File: src/rtl/ps2_game_input.sv
// ps2_game_input: PS/2 Set-2 keyboard front end for the shooter game.
// Conditions the raw PS/2 lines, captures 11-bit frames, decodes
// make/break sequences and drives the game controls.
//
// Ports:
//   clk, reset          - system clock, async active-high reset
//   ps2_clk, ps2_data   - raw keyboard lines (asynchronous, never driven)
//   ctrl_up/down/left/right, shooting - held-key levels
//   enter, bomb         - one-cycle pulses on first make of Enter / X
//   rx_byte, rx_valid   - last good byte and its one-cycle strobe
//   frame_err           - one-cycle pulse on parity/start/stop/timeout error
module ps2_game_input #(
    parameter int unsigned FILTER_LEN = 8,
    parameter int unsigned TIMEOUT    = 200_000
) (
    input  logic       clk,
    input  logic       reset,
    input  logic       ps2_clk,
    input  logic       ps2_data,
    output logic       ctrl_up,
    output logic       ctrl_down,
    output logic       ctrl_left,
    output logic       ctrl_right,
    output logic       shooting,
    output logic       enter,
    output logic       bomb,
    output logic [7:0] rx_byte,
    output logic       rx_valid,
    output logic       frame_err
);
    localparam int unsigned FW = $clog2(FILTER_LEN + 1);
    localparam int unsigned TW = $clog2(TIMEOUT + 1);

    typedef enum logic [1:0] {S_IDLE, S_EXT, S_BRK, S_EXT_BRK} dec_state_e;

    logic           clk_s1_q, clk_s1_d, clk_s2_q, clk_s2_d;
    logic           dat_s1_q, dat_s1_d, dat_s2_q, dat_s2_d;
    logic           filt_q, filt_d, filt_prev_q, filt_prev_d;
    logic [FW-1:0]  filt_cnt_q, filt_cnt_d;
    logic [10:0]    frame_q, frame_d;
    logic [3:0]     bit_cnt_q, bit_cnt_d;
    logic [TW-1:0]  wd_q, wd_d;
    logic [7:0]     rx_byte_q, rx_byte_d;
    logic           rx_valid_q, rx_valid_d, frame_err_q, frame_err_d;
    dec_state_e     state_q, state_d;
    logic           up_q, up_d, down_q, down_d, left_q, left_d, right_q, right_d;
    logic           shoot_q, shoot_d, enter_q, enter_d, bomb_q, bomb_d;
    logic           enter_held_q, enter_held_d, x_held_q, x_held_d;
    logic           fall;
    logic           key_ev, key_make, key_ext;

    always_comb begin
        clk_s1_d = ps2_clk;
        clk_s2_d = clk_s1_q;
        dat_s1_d = ps2_data;
        dat_s2_d = dat_s1_q;

        // Filtered level flips only after FILTER_LEN consecutive differing samples.
        filt_d     = filt_q;
        filt_cnt_d = '0;
        if (clk_s2_q != filt_q) begin
            if (filt_cnt_q == FW'(FILTER_LEN - 1)) begin
                filt_d = clk_s2_q;
            end else begin
                filt_cnt_d = filt_cnt_q + 1'b1;
            end
        end
        filt_prev_d = filt_q;
        fall        = filt_prev_q & ~filt_q;

        frame_d     = frame_q;
        bit_cnt_d   = bit_cnt_q;
        wd_d        = wd_q;
        rx_byte_d   = rx_byte_q;
        rx_valid_d  = 1'b0;
        frame_err_d = 1'b0;
        if (fall) begin
            // Shift in LSB-first: frame[0]=start, [8:1]=data, [9]=parity, [10]=stop.
            frame_d = {dat_s2_q, frame_q[10:1]};
            wd_d    = '0;
            if (bit_cnt_q == 4'd10) begin
                bit_cnt_d = '0;
                if (!frame_d[0] && frame_d[10] && (^frame_d[9:1])) begin
                    rx_byte_d  = frame_d[8:1];
                    rx_valid_d = 1'b1;
                end else begin
                    frame_err_d = 1'b1;
                end
            end else begin
                bit_cnt_d = bit_cnt_q + 4'd1;
            end
        end else if (bit_cnt_q != 4'd0) begin
            // Watchdog only runs mid-frame; an edge in the same cycle takes priority above.
            if (wd_q == TW'(TIMEOUT - 1)) begin
                bit_cnt_d   = '0;
                wd_d        = '0;
                frame_err_d = 1'b1;
            end else begin
                wd_d = wd_q + 1'b1;
            end
        end

        state_d      = state_q;
        up_d         = up_q;
        down_d       = down_q;
        left_d       = left_q;
        right_d      = right_q;
        shoot_d      = shoot_q;
        enter_held_d = enter_held_q;
        x_held_d     = x_held_q;
        enter_d      = 1'b0;
        bomb_d       = 1'b0;
        key_ev       = 1'b0;
        key_make     = 1'b0;
        key_ext      = 1'b0;
        if (rx_valid_q) begin
            unique case (state_q)
                S_IDLE: begin
                    if (rx_byte_q == 8'hE0)      state_d = S_EXT;
                    else if (rx_byte_q == 8'hF0) state_d = S_BRK;
                    else begin
                        key_ev   = 1'b1;
                        key_make = 1'b1;
                    end
                end
                S_EXT: begin
                    if (rx_byte_q == 8'hF0) state_d = S_EXT_BRK;
                    else begin
                        key_ev   = 1'b1;
                        key_make = 1'b1;
                        key_ext  = 1'b1;
                        state_d  = S_IDLE;
                    end
                end
                S_BRK: begin
                    key_ev  = 1'b1;
                    state_d = S_IDLE;
                end
                S_EXT_BRK: begin
                    key_ev  = 1'b1;
                    key_ext = 1'b1;
                    state_d = S_IDLE;
                end
            endcase
        end

        if (key_ev) begin
            if (key_ext) begin
                case (rx_byte_q)
                    8'h75:   up_d    = key_make;
                    8'h72:   down_d  = key_make;
                    8'h6B:   left_d  = key_make;
                    8'h74:   right_d = key_make;
                    default: ;
                endcase
            end else begin
                case (rx_byte_q)
                    8'h1A: shoot_d = key_make;
                    8'h5A: begin
                        enter_d      = key_make & ~enter_held_q;
                        enter_held_d = key_make;
                    end
                    8'h22: begin
                        bomb_d   = key_make & ~x_held_q;
                        x_held_d = key_make;
                    end
                    default: ;
                endcase
            end
        end
    end

    always_ff @(posedge clk or posedge reset) begin
        if (reset) begin
            clk_s1_q     <= 1'b1;
            clk_s2_q     <= 1'b1;
            dat_s1_q     <= 1'b1;
            dat_s2_q     <= 1'b1;
            filt_q       <= 1'b1;
            filt_prev_q  <= 1'b1;
            filt_cnt_q   <= '0;
            frame_q      <= '0;
            bit_cnt_q    <= '0;
            wd_q         <= '0;
            rx_byte_q    <= '0;
            rx_valid_q   <= 1'b0;
            frame_err_q  <= 1'b0;
            state_q      <= S_IDLE;
            up_q         <= 1'b0;
            down_q       <= 1'b0;
            left_q       <= 1'b0;
            right_q      <= 1'b0;
            shoot_q      <= 1'b0;
            enter_q      <= 1'b0;
            bomb_q       <= 1'b0;
            enter_held_q <= 1'b0;
            x_held_q     <= 1'b0;
        end else begin
            clk_s1_q     <= clk_s1_d;
            clk_s2_q     <= clk_s2_d;
            dat_s1_q     <= dat_s1_d;
            dat_s2_q     <= dat_s2_d;
            filt_q       <= filt_d;
            filt_prev_q  <= filt_prev_d;
            filt_cnt_q   <= filt_cnt_d;
            frame_q      <= frame_d;
            bit_cnt_q    <= bit_cnt_d;
            wd_q         <= wd_d;
            rx_byte_q    <= rx_byte_d;
            rx_valid_q   <= rx_valid_d;
            frame_err_q  <= frame_err_d;
            state_q      <= state_d;
            up_q         <= up_d;
            down_q       <= down_d;
            left_q       <= left_d;
            right_q      <= right_d;
            shoot_q      <= shoot_d;
            enter_q      <= enter_d;
            bomb_q       <= bomb_d;
            enter_held_q <= enter_held_d;
            x_held_q     <= x_held_d;
        end
    end

    assign ctrl_up    = up_q;
    assign ctrl_down  = down_q;
    assign ctrl_left  = left_q;
    assign ctrl_right = right_q;
    assign shooting   = shoot_q;
    assign enter      = enter_q;
    assign bomb       = bomb_q;
    assign rx_byte    = rx_byte_q;
    assign rx_valid   = rx_valid_q;
    assign frame_err  = frame_err_q;
endmodule

File: config.mk
export PLATFORM = ihp-sg13g2
export DESIGN_NAME = ps2_game_input
export DESIGN_NICKNAME = d
export VERILOG_FILES = /design/src/rtl/ps2_game_input.sv
export SDC_FILE = /design/constraint.sdc
export NUM_CORES = 1
export LEC_CHECK = 0
export ABC_AREA = 1
export BUFFER_PORTS_ARGS = -buffer_cell sg13g2_buf_2
export CAP_MARGIN = 25
export CORE_ASPECT_RATIO = 0.75
export CORE_MARGIN = 22
export CORE_UTILIZATION = 57
export DETAILED_ROUTE_END_ITERATION = 10
export PLACE_DENSITY = 0.81
export REMOVE_ABC_BUFFERS = 1
export SLEW_MARGIN = 10
export SYNTH_ARGS = -nofsm -noshare
export SYNTH_HDL_FRONTEND = slang
export SYNTH_SLANG_ARGS = --single-unit
File: constraint.sdc
create_clock -name clk -period 2.4 [get_ports clk]
set_input_delay 0.48 -clock clk [delete_from_list [all_inputs] [get_ports clk]]
set_output_delay 0.48 -clock clk [all_outputs]
set_load 0.005 [all_outputs]
==> flow_summary_export.csv, run 1 <==
group,metric,value,unit
run_status,status,"complete, but fails checks",
run_status,violations,"fanout limit",
routing,drtAntennaViolNets,0,
clock_network,clock_path_buffers,2,
sta,rsz0062_at_grt,"false",
synth,synthDistinctLibCells,26,
worst_setup_path,path_max_fanout,7,
final_layout,syn_to_final_growth,11.9,%
pwr,p_leak,0.238,uW
sta,setup_violations,0,
floorplan,die-width,158,microns
routing,wl,8160,microns
sta,post-route-period-util,0.602,
routing,vias,2362,
synth,synth_area,5540,sq um
pwr,p_switching,681,uW
pwr,seqPwrFrac,0.571,
grt,overflow,0,
sta,max_slew_margin,0.872,
pwr,power_frac_comb,0.174,
final_layout,drive_gt1_frac,0.138,
clock_network,ctsRootBufferMaster,"buf_4",
grt,antenna_found_initial,0,
clock_network,cts.sinks,63,
sta,drv_fanout,1,
clock_network,h-tree-depth,4,
pwr,powerDensity,490,nW/um^2
worst_setup_path,cp-startpoint,"bit_cnt_q[0]$_DFFE_PP0P_",
worst_setup_path,crit_type,"reg2reg",
final_layout,mostFrequentLayoutCell,"nand2_1",
placement,io_buffers,20,
worst_setup_path,ff2ff_path_depth,8,
sta,finalCriticalPeriod,1450,ps
routing,first_pass_iters,4,
worst_hold_path,hold_path.startpoint,"dat_s1_q$_DFF_PP1_",
sta,max_freq,692,MHz
floorplan,rows,22,
worst_setup_path,start_kind,"flop",
worst_hold_path,worstHoldPathCells,0,
final_layout,nets,404,
pwr,irDropWorstVdd,5.81,mV
floorplan,core_area,9420,sq um
flow_run,maxCapViolCount,0,
worst_hold_path,hp-class,"reg2reg",
grt,grt_pass1_wl,13500,microns
clock_network,ctsHoldBuffers,0,
routing,dr.first_iter.drc_count,126,
final_layout,final_util,0.658,
floorplan,initial_core_util,0.588,
sta,worstMarginPinSlew,320,ps
floorplan,taps,0,
sta,report.final.slew_viol_count,0,
clock_network,cts_setup_buffers,0,
sta,hold_violations,0,
routing,drc,0,
synth,ys_seq_elements,63,
placement,dp.cells,381,
final_layout,fillCellCount,443,
grt,grt_usage,0.0597,
final_layout,instances_no_fill,399,
worst_setup_path,r2r-start,"bit_cnt_q[0]$_DFFE_PP0P_",
final_layout,mostFrequentLayoutCells,"nand2_1, dfrbpq_1, inv_1, nor2_1, buf_2",
worst_setup_path,arrival,1650,ps
clock_network,cts-buffers-inserted,17,
floorplan,die_h,129,microns
floorplan,die_area,20400,sq um
synth,synthCells,349,
synth,ys_seq_area_frac,0.557,
synth,ys_warn_count,1,
routing,viasPerCell,5.92,
placement,pre_cts_ws,999,ps
floorplan,ios,21,
pwr,pwr-share-clk,0.256,
pwr,power,3040,uW
worst_setup_path,rr_endpoint,"wd_q[8]$_DFFE_PP0P_",
sta,finClkSkew,4.07,ps
pwr,switching_share,0.224,
grt,first_global_vias,2347,
sta,fin_ws,955,ps
final_layout,diodes,0,
clock_network,cts_tree,"done",
sta,tns,0,ps
worst_setup_path,critPathCaptureType,"flop",
worst_setup_path,regToRegSetupSlack,950,ps
grt,grt_max_degree,17,
clock_network,clk_latency,330,ps
worst_setup_path,cp_data_required_time,2610,ps
pwr,internal-power,2360,uW
clock_network,clkTransAtPathRegs,30,ps
synth,avgSynthCellArea,15.9,sq um
placement,hpwl,6310,microns
worst_hold_path,min_to,"dat_s2_q$_DFF_PP1_",
placement,gp_congestion,0.471,
clock_network,cts-resized-gates,0,
routing,wl_per_cell,20.4,microns
[power groups by stage]
stage / logic [uW] / clock network, uW / registers [uW]
6_report: 528 / 777 / 1730
5_1_grt: 585 / 835 / 1750
4_1_cts: 524 / 796 / 1730
3_5_place_dp: 519 / 0 / 1750
3_3_place_gp: 503 / 0 / 1750
2_1_floorplan: 412 / 0 / 1730
[through the flow]
step,cell area [sq um],hold slack [ps]
floorplan,5500,184
global route,6200,199
global placement,5800,187
detailed placement,5800,187
CTS,6200,196
finish,6200,194
[critical path, cell delays in order (launching register included)]
cell      delay (ps)
dfrbpq_1         220
nor2_1           100
nand3_1          290
nor2_1           290
inv_2            140
nand2_1          110
nor2_1            60
nor2_1            60
nor3_1            40
[sequential cells by signal, summed over array words and instances (netlist names), 2 cells and up]
signal	count
state_q	2
bit_cnt_q	4
frame_q	10
wd_q	18
filt_cnt_q	4
rx_byte	8
[how the worst max path moves through the flow]
| stage | to | cells past startpoint |
|---|---|---|
| 3_3_place_gp | wd_q[8]$_DFFE_PP0P_ | 8 |
| 2_1_floorplan | bit_cnt_q[0]$_DFFE_PP0P_ | 1 |
| 3_5_place_dp | wd_q[7]$_DFFE_PP0P_ | 7 |
| 4_1_cts | wd_q[7]$_DFFE_PP0P_ | 7 |
| 5_1_grt | wd_q[8]$_DFFE_PP0P_ | 8 |
| 6_report | wd_q[8]$_DFFE_PP0P_ | 8 |
[layout make-up]
class                           count  area, sq um  area share
Sequential cell                    63         3090       0.498
Multi-Input combinational cell    236         2160       0.349
Clock buffer                       17          392      0.0632
Timing Repair Buffer               37          305      0.0492
Inverter                           45          250      0.0404
Clock inverter                      1         5.44    0.000878
[metal layers]
metal   wire length [microns]  global-route usage
Metal2                   4190               0.146
Metal3                   3830              0.0989
Metal4                    133                   0
Metal5                     11                   0
[kinds of logic after synthesis]
group | Yosys count | synth area share
AO/OA/AOI/OAI | 31 | 0.0531
AND/OR/NAND/NOR | 187 | 0.284
flip-flops | 63 | 0.557
multiplexers | 9 | 0.0295
XOR/XNOR | 9 | 0.0236
buffers and inverters | 50 | 0.0527
[synthesized netlist by cell type, drive strengths merged]
cell,instances,area [sq um]
a21oi,20,192
a22oi,1,10.8
and2,3,27.2
buf,5,41.7
dfrbpq,63,3090
inv,45,250
mux2,9,163
nand2,77,577
nand2b,3,27.2
nand3,19,172
nand3b,2,25.4
nand4,13,142
nor2,40,312
nor2b,6,54.4
nor3,21,205
nor4,2,21.8
o21ai,10,90.7
or2,1,9.07
xnor2,5,72.6
xor2,4,58.1
(Power assumes the default switching activity.)
==> run 2, diff against run 1 <==
clock period = 1.5 ns   (was 2.4 ns; I/O delays follow)
==> run 2 against run 1 <==
- the flow still finishes with violations (fanout limit)
- global-route usage is 0.060 points lower
- clock-buffer cell count stayed put
- final cell count is 0.75% higher
- sequential share of layout area is 0.26 points lower
- sequential power is 61% higher
- register-to-register slack worse by 770 ps
- die area stayed put
- clock power is 60% higher
- flip-flop and latch count stayed put
- critical path depth is 1 higher
- clock skew is 1.5 ps lower
- critical path type unchanged
- critical endpoint is now wd_q[14]$_DFFE_PP0P_
- largest cell class unchanged
- highest routed layer unchanged
==> flow_summary_export.csv, run 2 (synthesized netlist as in run 1, its figures left out) <==
group,metric,value,unit
final_layout,nets,407,
clock_network,cts_tree,"done",
sta,fin_ws,189,ps
routing,wl,8080,microns
routing,routedLengthmetal2,4030,microns
grt,grt_max_degree,17,
pwr,switching_share,0.224,
final_layout,mostFrequentLayoutCells,"nand2_1, dfrbpq_1, inv_1, nor2_1, buf_2",
worst_setup_path,r2r-start,"wd_q[0]$_DFFE_PP0P_",
routing,viasPerCell,5.83,
routing,vias,2345,
final_layout,largest_reg_flops,18,
final_layout,design_area,6230,sq um
placement,place_area,5840,sq um
clock_network,cts-resized-gates,0,
clock_network,h-tree-depth,4,
pwr,powerDensity,781,nW/um^2
sta,max_slew_margin,0.880,
worst_setup_path,arrival,1520,ps
routing,wl_per_cell,20.1,microns
clock_network,clkTransAtPathRegs,30,ps
worst_setup_path,start_kind,"flop",
sta,drv_fanout,1,
clock_network,clk_latency,320,ps
floorplan,initial_core_util,0.588,
sta,rsz0062_at_grt,"false",
routing,route.metal4.wl,185,microns
flow_run,maxCapViolCount,0,
clock_network,clock_path_buffers,2,
final_layout,mostFrequentLayoutCell,"nand2_1",
sta,post-route-period-util,0.874,
worst_setup_path,regToRegSetupSlack,190,ps
clock_network,cts-buffers-inserted,17,
placement,gp_congestion,0.469,
pwr,power_frac_comb,0.174,
routing,drtAntennaViolNets,0,
routing,first_pass_iters,4,
clock_network,cts.sinks,63,
floorplan,die-width,158,microns
clock_network,ctsHoldBuffers,0,
sta,setup_violations,0,
pwr,pwr-share-clk,0.255,
pwr,p_leak,0.236,uW
worst_hold_path,hp-class,"in2reg",
grt,grt_usage,0.0591,
final_layout,diodes,0,
sta,finClkSkew,2.58,ps
worst_setup_path,ff2ff_path_depth,9,
sta,max_freq,763,MHz
floorplan,ios,21,
grt,antenna_found_initial,0,
sta,report.final.slew_viol_count,0,
pwr,irDropWorstVdd,10.6,mV
worst_setup_path,rr_endpoint,"wd_q[14]$_DFFE_PP0P_",
run_status,status,"complete, but fails checks",
grt,first_global_vias,2373,
pwr,p_switching,1090,uW
placement,hpwl,6110,microns
floorplan,die_h,129,microns
floorplan,rows,22,
grt,grt_pass1_wl,13500,microns
floorplan,taps,0,
floorplan,die_area,20400,sq um
pwr,internal-power,3780,uW
final_layout,fillCellCount,449,
sta,worstMarginPinSlew,301,ps
routing,drc,0,
routing,dr.first_iter.drc_count,120,
routing,wl_metal3,3850,microns
sta,finalCriticalPeriod,1310,ps
placement,pre_cts_ws,227,ps
run_status,violations,"fanout limit",
grt,overflow,0,
clock_network,cts_setup_buffers,0,
worst_setup_path,cp_data_required_time,1710,ps
worst_setup_path,cp-startpoint,"wd_q[0]$_DFFE_PP0P_",
pwr,seqPwrFrac,0.571,
worst_setup_path,cp-endpoint,"wd_q[14]$_DFFE_PP0P_",
final_layout,syn_to_final_growth,12.5,%
worst_setup_path,path_max_fanout,5,
final_layout,drive_gt1_frac,0.144,
floorplan,core_area,9420,sq um
final_layout,regMostFlops,"wd_q",
worst_setup_path,crit_type,"reg2reg",
sta,hold_violations,0,
clock_network,ctsRootBufferMaster,"buf_4",
worst_setup_path,critPathCaptureType,"flop",
placement,io_buffers,20,
[run 2: cell types whose count changed in the layout (fill, tap and decap cells not counted), sizes merged]
cell / delta
buf: +3
[run 2: routing by layer]
layer | track usage | share of wire | vias up
Metal3 | 0.100 | 0.48 | 41
Metal4 | 0 | 0.023 | 3
Metal2 | 0.141 | 0.50 | 1009
Metal5 | 0 | 0.0025 | -
Metal1 | - | - | 1292
[run 2: worst min-delay path by stage]
| stage | startpoint | to | slack [ps] | cells after the start |
|---|---|---|---|---|
| 2_1_floorplan | clk_s1_q$_DFF_PP1_ | clk_s2_q$_DFF_PP1_ | 180 | 0 |
| 3_3_place_gp | dat_s1_q$_DFF_PP1_ | dat_s2_q$_DFF_PP1_ | 180 | 0 |
| 3_5_place_dp | dat_s1_q$_DFF_PP1_ | dat_s2_q$_DFF_PP1_ | 190 | 0 |
| 4_1_cts | ps2_clk | clk_s1_q$_DFF_PP1_ | 70 | 2 |
| 5_1_grt | ps2_data | dat_s1_q$_DFF_PP1_ | 60 | 2 |
| 6_report | ps2_clk | clk_s1_q$_DFF_PP1_ | 80 | 2 |
[run 2: layout make-up]
type                    count  area, sq um  area share
clock inverters             1         5.44    0.000873
multi-input cells         236         2160       0.347
inverters                  45          250      0.0402
repair buffers             40          337      0.0541
clock buffers              17          392      0.0629
flip-flops and latches     63         3090       0.495
[run 2: per-stage QoR]
| stage | setup TNS (ps) | std cells | power (uW) | hold WS [ps] | util |
|---|---|---|---|---|---|
| floorplan | -8590 | 344 | 3420 | 184 | - |
| CTS | 0 | 402 | 4900 | 68.8 | 0.662 |
| detailed placement | 0 | 384 | 3640 | 185 | 0.619 |
| finish | 0 | 402 | 4870 | 83.4 | 0.662 |
| global placement | 0 | 384 | 3610 | 184 | 0.619 |
| global route | 0 | 402 | 5080 | 59.8 | 0.662 |
[run 2: power groups by stage]
stage               registers, uW  clock network [uW]  logic, uW
finish                       2780                1240        848
CTS                          2780                1270        847
global placement             2780                   0        822
floorplan                    2760                   0        660
detailed placement           2800                   0        843
global route                 2800                1330        956
[run 2: critical path: stages (launching register included)]
cell	delay [ps]
dfrbpq_1	200
nand3_1	150
nor2_2	140
nand2_2	100
nor3_2	170
nand2_2	90
nor3_2	150
nand2_2	100
nand2_2	50
nor2_2	30
==> run 3, diff against run 2 <==
CORE_ASPECT_RATIO = 0.6   (was 0.75)
CORE_MARGIN = 25   (was 22)
==> run 3 against run 2 <==
- the flow still finishes with violations (fanout limit)
- via count up 3.9%
- largest cell class unchanged
- clock skew up 1.2 ps
- worst setup slack worse by 9.4 ps
- sequential power about the same
- critical path depth unchanged
- die area up 9.7%
- final cell count up 1.5%
- non-clock buffer count up 6
- clock power about the same
==> flow_summary_export.csv, run 3 (synthesized netlist as in run 1, its figures left out) <==
group,metric,value,unit
run_status,status,"complete, but fails checks",
run_status,violations,"fanout limit",
grt,first_global_vias,2539,
routing,dr.first_iter.drc_count,107,
floorplan,die-width,177,microns
worst_setup_path,r2r-start,"rx_byte[1]$_DFFE_PP0P_",
flow_run,maxCapViolCount,0,
worst_setup_path,path_cells,"inv_1, nand2_1, nor2_2, nand4_1, nor2_2, nor2_1, inv_1, nand2_1, nor3_1",
final_layout,fillCellCount,432,
routing,viasPerCell,5.97,
sta,post-route-period-util,0.880,
floorplan,ios,21,
worst_setup_path,critPathCaptureType,"flop",
worst_setup_path,slowest_delay,220,ps
final_layout,drive_gt1_frac,0.140,
routing,vias,2436,
sta,fin_ws,179,ps
final_layout,mostFrequentLayoutCells,"nand2_1, dfrbpq_1, inv_1, nor2_1, buf_1",
clock_network,cts.sinks,63,
placement,io_buffers,20,
clock_network,h-tree-depth,4,
sta,max_slew_margin,0.881,
final_layout,syn_to_final_growth,13.2,%
final_layout,instances_no_fill,408,
grt,antenna_found_initial,0,
grt,grt_pass1_wl,14300,microns
worst_setup_path,crit_type,"reg2reg",
sta,report.final.slew_viol_count,0,
routing,wl,8590,microns
clock_network,ctsRootBufferMaster,"buf_4",
worst_hold_path,worstHoldPathCells,2,
final_layout,mostFrequentLayoutCell,"nand2_1",
clock_network,cts-buffers-inserted,17,
pwr,p_leak,0.213,uW
floorplan,rows,19,
worst_setup_path,cp_data_required_time,1680,ps
clock_network,ctsHoldBuffers,0,
worst_setup_path,rr_endpoint,"bomb$_DFF_PP0_",
final_layout,diodes,0,
worst_setup_path,start_kind,"flop",
final_layout,nets,413,
grt,grt_max_degree,17,
final_layout,largest_reg_flops,18,
floorplan,core_area,9100,sq um
floorplan,die_area,22400,sq um
routing,first_pass_iters,4,
routing,routedLengthmetal2,3730,microns
final_layout,multi_input_area,2160,sq um
worst_setup_path,arrival,1510,ps
placement,pre_cts_ws,165,ps
routing,route.metal4.wl,212,microns
routing,wl_metal3,4650,microns
clock_network,clock_path_buffers,2,
pwr,powerDensity,779,nW/um^2
placement,dp.cells,388,
sta,drv_fanout,1,
clock_network,cts_tree,"done",
pwr,irDropWorstVdd,15.1,mV
sta,rsz0062_at_grt,"false",
sta,hold_violations,0,
worst_hold_path,hold_path.startpoint,"ps2_clk",
final_layout,regMostFlops,"wd_q",
worst_setup_path,ff2ff_path_depth,9,
routing,drtAntennaViolNets,0,
final_layout,seqCellArea,3090,sq um
sta,finalCriticalPeriod,1320,ps
clock_network,clk_latency,330,ps
clock_network,clkTransAtPathRegs,30,ps
worst_setup_path,regToRegSetupSlack,180,ps
sta,worstMarginPinSlew,300,ps
placement,gp_congestion,0.505,
floorplan,die_h,126,microns
worst_hold_path,hp-class,"in2reg",
grt,overflow,0,
routing,drc,0,
routing,wl_per_cell,21.1,microns
sta,whs,77.4,ps
sta,finClkSkew,3.76,ps
worst_setup_path,crit_path_top_delay_cell,"dfrbpq_1",
placement,hpwl,6710,microns
grt,grt_usage,0.0562,
worst_setup_path,path_max_fanout,5,
sta,setup_violations,0,
floorplan,initial_core_util,0.609,
floorplan,taps,0,
worst_hold_path,min_to,"clk_s1_q$_DFF_PP1_",
sta,max_freq,757,MHz
run 3: per-stage QoR:
| stage | total power (uW) | TNS (ps) | cell area, sq um | util |
|---|---|---|---|---|
| 2_1_floorplan | 3420 | -8590 | 5500 | - |
| 3_3_place_gp | 3620 | 0 | 5860 | 0.644 |
| 3_5_place_dp | 3640 | 0 | 5860 | 0.644 |
| 4_1_cts | 4900 | 0 | 6250 | 0.687 |
| 5_1_grt | 5140 | 0 | 6270 | 0.689 |
| 6_report | 4880 | 0 | 6270 | 0.689 |
run 3: cell type report:
| class | count | share of cell area |
|---|---|---|
| sequential | 63 | 0.492 |
| inverter | 45 | 0.0399 |
| clock inverter | 1 | 0.000868 |
| clock buffer | 17 | 0.0625 |
| multi-input combinational | 236 | 0.345 |
| timing repair buffer | 46 | 0.0596 |
run 3: critical path: cells and delay by family, from the launching register on:
kind,cells,cell delay [ps]
and+or+nand+nor,7,830
DFF,1,220
buffers and inverters,2,130
run 3: routing by layer:
| metal | global-route usage | vias to the layer above | part of all wire |
|---|---|---|---|
| Metal5 | 0 | - | 0 |
| Metal4 | 0.00201 | 0 | 0.025 |
| Metal3 | 0.109 | 42 | 0.54 |
| Metal2 | 0.113 | 1093 | 0.43 |
| Metal1 | - | 1301 | - |
run 3: report_power, final:
part / switching [uW] / internal (uW)
Sequential: 138 / 2640
Clock: 447 / 803
Combinational: 514 / 341
Total: 1100 / 3780
run 3: worst max path at each step:
stage                                        from                endpoint  slack [ps]
after floorplan           filt_prev_d$_DFFE_PP1P_  rx_byte[0]$_DFFE_PP0P_        -160
after global placement     rx_byte[1]$_DFFE_PP0P_          bomb$_DFF_PP0_         220
after detailed placement   rx_byte[1]$_DFFE_PP0P_          bomb$_DFF_PP0_         170
after CTS                  rx_byte[1]$_DFFE_PP0P_          bomb$_DFF_PP0_         150
after global routing       rx_byte[1]$_DFFE_PP0P_          bomb$_DFF_PP0_          30
final                      rx_byte[1]$_DFFE_PP0P_          bomb$_DFF_PP0_         180
run 3: what timing repair did:
item                                   4_1_cts  5_1_grt
resized for setup                            0        0
setup endpoints to repair                    0        1
endpoints found under the hold margin        0        0
setup buffers                                0        2
